===== config.mk =====
export PLATFORM = asap7
export DESIGN_NAME = uart_tx_flat
export DESIGN_NICKNAME = d
export VERILOG_FILES = /design/src/rtl/uart_tx_if.sv /design/src/rtl/uart_tx.sv /design/src/flat_wrapper.sv
export SDC_FILE = /design/constraint.sdc
export NUM_CORES = 1
export LEC_CHECK = 0
export BUFFER_PORTS_ARGS = -buffer_cell BUFx3_ASAP7_75t_R
export CAP_MARGIN = 20
export CORE_ASPECT_RATIO = 2
export CORE_UTILIZATION = 55
export CORNER = WC
export CTS_BUF_LIST = BUFx16f_ASAP7_75t_R
export CTS_CLUSTER_SIZE = 16
export DETAILED_ROUTE_END_ITERATION = 6
export MAX_ROUTING_LAYER = M5
export PLACE_DENSITY = 0.75
export SETUP_SLACK_MARGIN = 15.0
export SYNTH_ARGS = -nofsm -noshare
export SYNTH_HDL_FRONTEND = slang
export SYNTH_SLANG_ARGS = --single-unit

===== constraint.sdc =====
# times in ps, capacitances in fF
create_clock -name clk -period 1330 [get_ports clk]
set_input_delay 66.5 -clock clk [delete_from_list [all_inputs] [get_ports clk]]
set_output_delay 66.5 -clock clk [all_outputs]
set_load 0.5 [all_outputs]

===== src/rtl/uart_tx_if.sv =====
// -----------------------------------------------------------------------------
// uart_tx_if -- word handshake between user logic and the UART transmitter.
//
// Signals:
//   tx_valid  : master -> slave, data_in holds a word to send
//   data_in   : master -> slave, word to transmit (DATA_BITS wide)
//   tx_ready  : slave  -> master, transmitter can take a word this cycle
//
// A word moves on any rising clock edge where tx_valid && tx_ready.
// -----------------------------------------------------------------------------
interface uart_tx_if #(
    parameter int DATA_BITS = 8
);
    logic                 tx_valid;
    logic [DATA_BITS-1:0] data_in;
    logic                 tx_ready;

    modport master (
        output tx_valid,
        output data_in,
        input  tx_ready
    );

    modport slave (
        input  tx_valid,
        input  data_in,
        output tx_ready
    );
endinterface


===== src/rtl/uart_tx.sv =====
// -----------------------------------------------------------------------------
// uart_tx -- parameterised UART transmitter.
//
// Serialises one word per frame, LSB first: start bit (0), DATA_BITS data
// bits, optional parity bit, STOP_BIT stop bits (1). Every bit, the start bit
// included, lasts exactly BAUD_DIV clock cycles.
//
// Parameters:
//   BAUD_DIV    : clock cycles per bit (>= 2)
//   DATA_BITS   : data bits per frame (5..9)
//   PARITY_TYPE : 0 = none, 1 = even, 2 = odd, anything else = none
//   STOP_BIT    : number of stop bits (1..2)
//
// Ports:
//   clk      : system clock
//   rst_n    : asynchronous active-low reset (aborts a frame, tx goes high)
//   bus      : uart_tx_if.slave -- tx_valid / data_in in, tx_ready out
//   tx       : serial line, idle high, registered
//   busy     : a frame is on the line
//   tx_done  : one-cycle pulse at the end of the last stop bit
//
// Build option UART_TX_BUF_EN: adds a one-entry holding register in front of
// the shift register. tx_ready then means "holding register empty", so the
// next word can be taken during a frame and is started with no idle gap.
// Without it, tx_ready is low for the whole frame and frames are separated
// by at least one idle cycle.
// -----------------------------------------------------------------------------
module uart_tx #(
    parameter int BAUD_DIV    = 434,
    parameter int DATA_BITS   = 8,
    parameter int PARITY_TYPE = 0,
    parameter int STOP_BIT    = 1
) (
    input  logic     clk,
    input  logic     rst_n,
    uart_tx_if.slave bus,
    output logic     tx,
    output logic     busy,
    output logic     tx_done
);

    localparam int BW = (BAUD_DIV > 32'sd1) ? $clog2(BAUD_DIV) : 32'sd1;
    localparam int CW = $clog2(DATA_BITS) + 32'sd1;

    localparam logic [BW-1:0] BAUD_LAST = BW'(BAUD_DIV - 32'sd1);
    localparam logic [CW-1:0] BIT_LAST  = CW'(DATA_BITS - 32'sd1);
    // Only one or two stop bits exist, so a single-bit stop counter suffices.
    localparam logic          STOP_LAST = (STOP_BIT == 32'sd2) ? 1'b1 : 1'b0;
    localparam bit            PAR_EN    = (PARITY_TYPE == 32'sd1) || (PARITY_TYPE == 32'sd2);

    typedef enum logic [2:0] {
        IDLE   = 3'd0,
        START  = 3'd1,
        DATA   = 3'd2,
        PARITY = 3'd3,
        STOP   = 3'd4
    } state_t;

    // Parity bit of a word as it goes on the line.
    function automatic logic parity_f(input logic [DATA_BITS-1:0] word);
        logic p;
        case (PARITY_TYPE)
            32'sd1:  p = ^word;
            32'sd2:  p = ~^word;
            default: p = 1'b0;
        endcase
        return p;
    endfunction

    state_t               state_r;
    logic                 tx_r;
    logic                 busy_r;
    logic                 tx_done_r;
    logic                 tx_ready_r;
    logic [BW-1:0]        baud_cnt_r;
    logic [CW-1:0]        bit_cnt_r;
    logic                 stop_cnt_r;
    logic [DATA_BITS-1:0] shift_r;
    logic                 parity_r;

    logic                 accept_s;
    logic                 baud_wrap_s;
    logic                 frame_end_s;
    logic                 load_s;
    logic [DATA_BITS-1:0] load_data_s;

`ifdef UART_TX_BUF_EN
    logic                 hold_full_r;
    logic [DATA_BITS-1:0] hold_data_r;
    logic                 hold_write_s;
`endif

    assign tx           = tx_r;
    assign busy         = busy_r;
    assign tx_done      = tx_done_r;
    assign bus.tx_ready = tx_ready_r;

    // Handshake, bit timing and decision of which word (if any) starts a frame.
    always_comb begin
        accept_s    = bus.tx_valid && tx_ready_r;
        baud_wrap_s = (baud_cnt_r == BAUD_LAST);
        frame_end_s = (state_r == STOP) && baud_wrap_s && (stop_cnt_r == STOP_LAST);
`ifdef UART_TX_BUF_EN
        // While idle a word goes straight to the shift register; during a
        // frame it waits in the holding register.
        hold_write_s = accept_s && (state_r != IDLE);
        if (hold_full_r && ((state_r == IDLE) || frame_end_s)) begin
            load_s      = 1'b1;
            load_data_s = hold_data_r;
        end else if (accept_s && (state_r == IDLE)) begin
            load_s      = 1'b1;
            load_data_s = bus.data_in;
        end else begin
            load_s      = 1'b0;
            load_data_s = bus.data_in;
        end
`else
        load_s      = accept_s && (state_r == IDLE);
        load_data_s = bus.data_in;
`endif
    end

`ifdef UART_TX_BUF_EN
    // Holding register; tx_ready mirrors "holding register empty".
    always_ff @(posedge clk or negedge rst_n) begin
        if (!rst_n) begin
            hold_full_r <= 1'b0;
            hold_data_r <= '0;
            tx_ready_r  <= 1'b1;
        end else if (hold_write_s) begin
            hold_full_r <= 1'b1;
            hold_data_r <= bus.data_in;
            tx_ready_r  <= 1'b0;
        end else if (load_s && hold_full_r) begin
            hold_full_r <= 1'b0;
            hold_data_r <= hold_data_r;
            tx_ready_r  <= 1'b1;
        end else begin
            hold_full_r <= hold_full_r;
            hold_data_r <= hold_data_r;
            tx_ready_r  <= tx_ready_r;
        end
    end
`else
    // tx_ready drops when a frame starts and returns at the tx_done edge.
    always_ff @(posedge clk or negedge rst_n) begin
        if (!rst_n) begin
            tx_ready_r <= 1'b1;
        end else if (load_s) begin
            tx_ready_r <= 1'b0;
        end else if (frame_end_s) begin
            tx_ready_r <= 1'b1;
        end else begin
            tx_ready_r <= tx_ready_r;
        end
    end
`endif

    // Frame sequencer: drives tx bit by bit and generates busy / tx_done.
    always_ff @(posedge clk or negedge rst_n) begin
        if (!rst_n) begin
            state_r    <= IDLE;
            tx_r       <= 1'b1;
            busy_r     <= 1'b0;
            tx_done_r  <= 1'b0;
            baud_cnt_r <= '0;
            bit_cnt_r  <= '0;
            stop_cnt_r <= 1'b0;
            shift_r    <= '0;
            parity_r   <= 1'b0;
        end else begin
            tx_done_r <= 1'b0;
            case (state_r)
                IDLE: begin
                    baud_cnt_r <= '0;
                    if (load_s) begin
                        state_r  <= START;
                        tx_r     <= 1'b0;
                        busy_r   <= 1'b1;
                        shift_r  <= load_data_s;
                        parity_r <= parity_f(load_data_s);
                    end else begin
                        tx_r   <= 1'b1;
                        busy_r <= 1'b0;
                    end
                end
                START: begin
                    if (baud_wrap_s) begin
                        baud_cnt_r <= '0;
                        state_r    <= DATA;
                        tx_r       <= shift_r[0];
                        shift_r    <= {1'b0, shift_r[DATA_BITS-1:1]};
                        bit_cnt_r  <= '0;
                    end else begin
                        baud_cnt_r <= baud_cnt_r + 1'b1;
                    end
                end
                DATA: begin
                    if (baud_wrap_s) begin
                        baud_cnt_r <= '0;
                        if (bit_cnt_r == BIT_LAST) begin
                            if (PAR_EN) begin
                                state_r <= PARITY;
                                tx_r    <= parity_r;
                            end else begin
                                state_r    <= STOP;
                                tx_r       <= 1'b1;
                                stop_cnt_r <= 1'b0;
                            end
                        end else begin
                            tx_r      <= shift_r[0];
                            shift_r   <= {1'b0, shift_r[DATA_BITS-1:1]};
                            bit_cnt_r <= bit_cnt_r + 1'b1;
                        end
                    end else begin
                        baud_cnt_r <= baud_cnt_r + 1'b1;
                    end
                end
                PARITY: begin
                    if (baud_wrap_s) begin
                        baud_cnt_r <= '0;
                        state_r    <= STOP;
                        tx_r       <= 1'b1;
                        stop_cnt_r <= 1'b0;
                    end else begin
                        baud_cnt_r <= baud_cnt_r + 1'b1;
                    end
                end
                STOP: begin
                    if (baud_wrap_s) begin
                        baud_cnt_r <= '0;
                        if (stop_cnt_r == STOP_LAST) begin
                            tx_done_r <= 1'b1;
                            // A buffered word starts right at this edge.
                            if (load_s) begin
                                state_r  <= START;
                                tx_r     <= 1'b0;
                                busy_r   <= 1'b1;
                                shift_r  <= load_data_s;
                                parity_r <= parity_f(load_data_s);
                            end else begin
                                state_r <= IDLE;
                                tx_r    <= 1'b1;
                                busy_r  <= 1'b0;
                            end
                        end else begin
                            stop_cnt_r <= stop_cnt_r + 1'b1;
                        end
                    end else begin
                        baud_cnt_r <= baud_cnt_r + 1'b1;
                    end
                end
                default: begin
                    state_r    <= IDLE;
                    tx_r       <= 1'b1;
                    busy_r     <= 1'b0;
                    baud_cnt_r <= '0;
                end
            endcase
        end
    end

endmodule


===== src/flat_wrapper.sv =====
// flat-port wrapper written by rule: the top's interface ports become plain ports
module uart_tx_flat 
#(
    parameter int BAUD_DIV    = 434,
    parameter int DATA_BITS   = 8,
    parameter int PARITY_TYPE = 0,
    parameter int STOP_BIT    = 1
)
  (clk, rst_n, tx, busy, tx_done, bus_tx_valid, bus_data_in, bus_tx_ready);
  uart_tx_if #(.DATA_BITS(DATA_BITS)) bus_i ();
  input  logic clk;
  input  logic rst_n;
  output logic tx;
  output logic busy;
  output logic tx_done;
  input wire logic [$bits(bus_i.tx_valid)-1:0] bus_tx_valid;
  input wire logic [$bits(bus_i.data_in)-1:0] bus_data_in;
  output wire logic [$bits(bus_i.tx_ready)-1:0] bus_tx_ready;
  assign bus_i.tx_valid = bus_tx_valid;
  assign bus_i.data_in = bus_data_in;
  assign bus_tx_ready = bus_i.tx_ready;
  uart_tx #(.BAUD_DIV(BAUD_DIV), .DATA_BITS(DATA_BITS), .PARITY_TYPE(PARITY_TYPE), .STOP_BIT(STOP_BIT)) u_core (.clk(clk), .rst_n(rst_n), .bus(bus_i), .tx(tx), .busy(busy), .tx_done(tx_done));
endmodule

==> impl_metrics.yaml, run 1 <==
floorplan:
  die_x_um: 6.48
  coreArea_um2: 38.3
  die_h_um: 11.0
  ios: 15
  start_util_pct: 57.7
  fp.dieArea_um2: 71.0
  rows: 32
hold_path:
  hold_path_class: "primary input to asynchronous set/reset pin"
route:
  routed_via_density: 5.93
  detail-route-antenna-nets: 0
  drt-total-wl_um: 384
  m2_length_um: 121
  wl_per_cell_um: 1.49
  wl_m4_um: 19
  dr.max_layer_used: "M5"
  drt_iter0_drc: 23
  drcViolationCount: 0
  vias: 1524
  m3_wirelength_um: 230
  drtPass1Iterations: 2
worst_setup_path:
  worstPathCellList: "OR4x1, OR4x1, NAND2x1, NAND2x1, OAI21x1"
  path_max_fanout: 11
  end_kind: "register"
  critPathTopFamily: "simple AND/OR/NAND/NOR gates"
  setup.worst_path.class: "register to register"
  reg2reg_slack_ps: 829
  cp.arrival_ps: 520
  crit_path_start_kind: "register"
  crit_slowest_cell: "DFFASRHQNx1"
  max_stage_delay_ps: 116
  required_ps: 1349
  crit_buf_inv: 0
flow_run:
  cap_viol_max_count: 0
sta:
  clock.fmax_mhz: 1990
  setup_viol: 0
  relSlewSlack_pct: 43.3
  grt_setup_unrepaired: "false"
  hold_viol: 0
  final.setup.worst_slack_ps: 829
  drv_slew: 0
  fin_crit_sh_pct: 37.7
  tightest_slew_ps: 181
  fin_worst_skew_ps: 3.02
  setup_tns_ps: 0
  fin_crit_ps: 501
cts:
  cts_buffer_depth: 2
  cts_hold_buf: 0
  cts_resized: 0
  cts_sinks: 28
  clock_latency_ps: 52
  clkTransAtPathRegs_ps: 18
  cts_tree: "built"
  cts_buffers: 3
  post-cts-setup-buffers: 0
  htree_num_levels: 1
  clk_root_buffer_cell: "BUFx16f"
yosys:
  ys_seq_elements: 28
  synth_flop_cell: "DFFASRHQNx1"
  synth_top_area_share_pct: 48.1
  synth_most_common_cell: "DFFASRHQNx1"
  syn_area_per_cell_um2: 0.144
  synth_warnings: 1
  synthTopCellsByArea: "DFFASRHQNx1, AO21x1, AND3x1"
  syn_inst: 153
  synth_cell_types: 25
  netlist.top_cell.by_area: "DFFASRHQNx1"
  synth_area_um2: 22.1
  async_flop_share_pct: 100
  synth_common_cells: "DFFASRHQNx1, AO21x1, INVx1"
  yosysSeqAreaShare_pct: 48.1
layout:
  multiInputGateArea_um2: 10.1
  drive_above_1_share_pct: 21.8
  ff_latch_area_um2: 10.6
  fin_area_um2: 26.9
  fin_util_pct: 70.4
  syn_to_final_growth_pct: 22.0
  diodes: 0
  nFillCells: 202
  nets: 205
placement:
  io_buffers: 14
  hpwlAfterDp_um: 305
  place_area_um2: 25.9
  preCtsSetupSlack_ps: 828
  place_congestion: 0.535
power:
  peakVddDrop_mv: 1.39
  leakage_nw: 250
  power_density_mw_per_mm2: 3330
global_routing:
  grt_first_pass_wirelength_um: 658
  grt_max_degree: 29
  grt_pass1_vias: 1549
  overflow: 0
  grt_usage_pct: 9.05
status:
  status: "finished clean"
registers in the layout, summed over array words and instances (netlist names):
register / count
u_core.baud_cnt_r: 9
u_core.bit_cnt_r: 4
u_core.bus.tx_ready: 1
u_core.busy: 1
u_core.shift_r: 8
u_core.state_r: 3
u_core.tx: 1
u_core.tx_done: 1
cells in the final DEF, fill, tap and decap left out:
master       netlist  layout
NAND3x1            1       1
XOR2x2             4       4
INVx2              0       1
OR3x1              6       6
INVx1             19      19
BUFx16f            0       3
OR2x2              2       2
OAI21x1            7       7
AND4x1             6       6
NAND2x1           12      12
AND3x1            12      12
AO21x1            21      21
TIEHIx1            1      28
BUFx3              0      14
AND2x2             5       5
OA211x2            2       2
AO211x2            1       1
NOR2x1             2       2
OR5x1              1       1
OR4x1              4       4
OA31x2             1       1
OA21x2             8       8
XNOR2x2            1       1
DFFASRHQNx1       28      28
AND5x1             2       2
AOI21x1            2       2
metrics by stage:
step | hold slack [ps] | power (mW) | std cells
6_report | 30.8 | 0.0896 | 257
5_1_grt | 33.4 | 0.0928 | 257
4_1_cts | 32.7 | 0.0897 | 257
3_5_place_dp | 84.6 | 0.0706 | 253
3_3_place_gp | 82.8 | 0.0698 | 253
2_1_floorplan | 23.7 | 0.0646 | 180
power breakdown:
group / leakage (nW) / switching (mW) / internal (mW)
clock: 21.9 / 0.00664 / 0.0124
sequential: 58.4 / 0.00457 / 0.0229
combinational: 170 / 0.0220 / 0.0209
final timing paths:
path	start	endpoint	cells past startpoint
max in group asynchronous	rst_n	u_core.tx$_DFFE_PN1P_	1
worst min register to register	u_core.tx$_DFFE_PN1P_	u_core.tx$_DFFE_PN1P_	1
min in group clk	bus_data_in[7]	u_core.shift_r[7]$_DFFE_PN0P_	3
worst min-delay path	rst_n	u_core.tx_done$_DFF_PN0_	1
worst max-delay path	u_core.baud_cnt_r[4]$_DFF_PN0_	u_core.shift_r[6]$_DFFE_PN0P_	5
worst max register to register	u_core.baud_cnt_r[4]$_DFF_PN0_	u_core.shift_r[6]$_DFFE_PN0P_	5
per-layer routing:
layer	GRT usage (%)	up-vias
M4	1.25	14
M2	13.4	856
M6	-	0
M5	2.11	0
M7	-	-
M1	-	579
M3	16.5	75
layout make-up:
| class | instances | share of cell area (%) |
|---|---|---|
| sequential | 28 | 39.4 |
| multi-input combinational | 100 | 37.6 |
| tap | 64 | 6.93 |
| timing repair buffer | 14 | 4.55 |
| tie | 28 | 4.55 |
| clock buffer | 3 | 3.58 |
| inverter | 19 | 3.09 |
| clock inverter | 1 | 0.217 |
cells by family after synthesis:
group | Yosys count | synth area share [%]
xor+xnor | 5 | 3.64
flops | 28 | 48.1
buf+inv | 24 | 5.75
simple gates | 53 | 22.4
other cells | 1 | 0.198
compound gates | 42 | 19.9
Power figures use the tool's default switching activity.
==> run 2: changes to the inputs <==
==> constraint.sdc (replaced) <==
# times in ps, capacitances in fF
create_clock -name clk -period 495 [get_ports clk]
set_input_delay 24.75 -clock clk [delete_from_list [all_inputs] [get_ports clk]]
set_output_delay 24.75 -clock clk [all_outputs]
set_load 0.5 [all_outputs]
==> run 2 against run 1 <==
Net effect: wire length fell by 1.6%; global-route usage rose by 0.17 points; register-to-register slack got worse by 780 ps; power rose to 2.7 times the previous value; sequential share of layout area fell by 0.63 points; critical endpoint is now u_core.shift_r[0]$_DFFE_PN0P_.
==> impl_metrics.yaml, run 2 (synthesis results as in run 1) <==
global_routing:
  grt_first_pass_wirelength_um: 663
  grt_usage_pct: 9.22
  overflow: 0
  grt_max_degree: 29
  grt_pass1_vias: 1535
cts:
  cts_buffers: 3
  cts_sinks: 28
  clkTransAtPathRegs_ps: 17
  cts_tree: "built"
  htree_num_levels: 1
  clk_root_buffer_cell: "BUFx16f"
  post-cts-setup-buffers: 0
  clock_latency_ps: 51
  cts_buffer_depth: 2
layout:
  multiInputGateArea_um2: 10.1
  drive_above_1_share_pct: 24.1
  diodes: 0
  layout_common_cells: "DFFASRHQNx1, TIEHIx1, AO21x1"
  syn_to_final_growth_pct: 24.0
  reg_top3: "u_core.baud_cnt_r x9, u_core.shift_r x8, u_core.bit_cnt_r x4"
  nFillCells: 234
  nets: 211
  layout.cells.non_filler: 263
  largest_reg_flops: 9
  top_register: "u_core.baud_cnt_r"
  ff_latch_area_um2: 10.6
route:
  drt_iter0_drc: 20
  wl_per_cell_um: 1.44
  routed_via_density: 5.80
  drtPass1Iterations: 2
  detail-route-antenna-nets: 0
  drcViolationCount: 0
  vias: 1526
  drt-total-wl_um: 378
sta:
  relSlewSlack_pct: 56.1
  drv_slew: 0
  tightest_slew_ps: 140
  clock.fmax_mhz: 2240
  fin_worst_skew_ps: 2.38
  setup_viol: 0
  hold_viol: 0
  setup_tns_ps: 0
  fin_crit_sh_pct: 90.3
  grt_setup_unrepaired: "false"
  fin_crit_ps: 447
floorplan:
  die_x_um: 6.48
  fp.dieArea_um2: 71.0
  start_util_pct: 57.7
  coreArea_um2: 38.3
  rows: 32
  ios: 15
  die_h_um: 11.0
flow_run:
  cap_viol_max_count: 0
power:
  peakVddDrop_mv: 3.29
  power_density_mw_per_mm2: 8790
  leakage_nw: 259
worst_setup_path:
  required_ps: 512
  end_kind: "register"
  cp.arrival_ps: 464
  path_max_fanout: 9
  setup.worst_path.class: "register to register"
  crit_path_start_kind: "register"
placement:
  place_congestion: 0.542
  io_buffers: 14
  hpwlAfterDp_um: 302
  dp.cells: 258
status:
  status: "finished clean"
hold_path:
  hold_path_class: "primary input to asynchronous set/reset pin"
-- run 2: changes by cell type in the layout (fill, tap and decap cells not counted) --
cell | before | now
BUFx2 | 0 | 6
-- run 2: what timing repair did --
item | 4_1_cts | 5_1_grt
hold buffers | 1 | 0
endpoints found under the hold margin | 26 | 0
resized for setup | 0 | 0
endpoints found under the setup margin | 0 | 0
-- run 2: layout make-up --
type                            instances  area share [%]
Tie cell                               28            4.48
Sequential cell                        28            38.8
Timing Repair Buffer                   20            6.08
Tap cell                               64            6.82
Multi-Input combinational cell        100            37.0
Inverter                               19            3.04
Clock buffer                            3            3.52
Clock inverter                          1           0.213
-- run 2: per-layer routing --
metal,up-vias,share of wire [%],wire length (um),track usage (%)
M1,591,-,-,-
M2,839,31,117,13.6
M3,79,57,216,16.0
M4,17,6.9,26,1.37
M5,0,4.8,18,3.14
M6,0,0,0,-
M7,-,0,0,-
-- run 2: power breakdown --
group | switching (mW) | leakage (nW) | internal [mW]
Clock | 0.0176 | 21.9 | 0.0333
Combinational | 0.0597 | 178 | 0.0562
Sequential | 0.0121 | 58.4 | 0.0614
-- run 2: per-stage QoR --
stage / util, % / total power [mW] / hold slack (ps) / cell area (um2) / setup slack [ps]
5_1_grt: 71.5 / 0.250 / 15.9 / 27.4 / 38.4
3_5_place_dp: 68.6 / 0.190 / 49.1 / 26.3 / 47.9
2_1_floorplan: - / 0.173 / -18.1 / 23.2 / 34.7
4_1_cts: 71.5 / 0.241 / 13.8 / 27.4 / 49.6
3_3_place_gp: 68.6 / 0.187 / 48.9 / 26.3 / 51.8
6_report: 71.5 / 0.241 / 11.4 / 27.4 / 47.9
-- run 2: final timing paths --
check / from / endpoint / slack [ps] / cells past startpoint
max: u_core.baud_cnt_r[7]$_DFF_PN0_ / u_core.shift_r[0]$_DFFE_PN0P_ / 48 / 5
min: rst_n / u_core.bit_cnt_r[1]$_DFFE_PN0P_ / 11 / 2
max reg2reg: u_core.baud_cnt_r[7]$_DFF_PN0_ / u_core.shift_r[0]$_DFFE_PN0P_ / 48 / 5
min reg2reg: u_core.tx$_DFFE_PN1P_ / u_core.tx$_DFFE_PN1P_ / 82 / 1
max in group asynchronous: rst_n / u_core.tx$_DFFE_PN1P_ / 414 / 2
min in group clk: bus_data_in[7] / u_core.shift_r[7]$_DFFE_PN0P_ / 23 / 3
-- run 2: critical path, stage by stage (launching register included) --
cell         delay (ps)
DFFASRHQNx1         103
OR4x1                65
OR4x1                77
NAND2x1              67
NAND2x1              66
OAI21x1              33
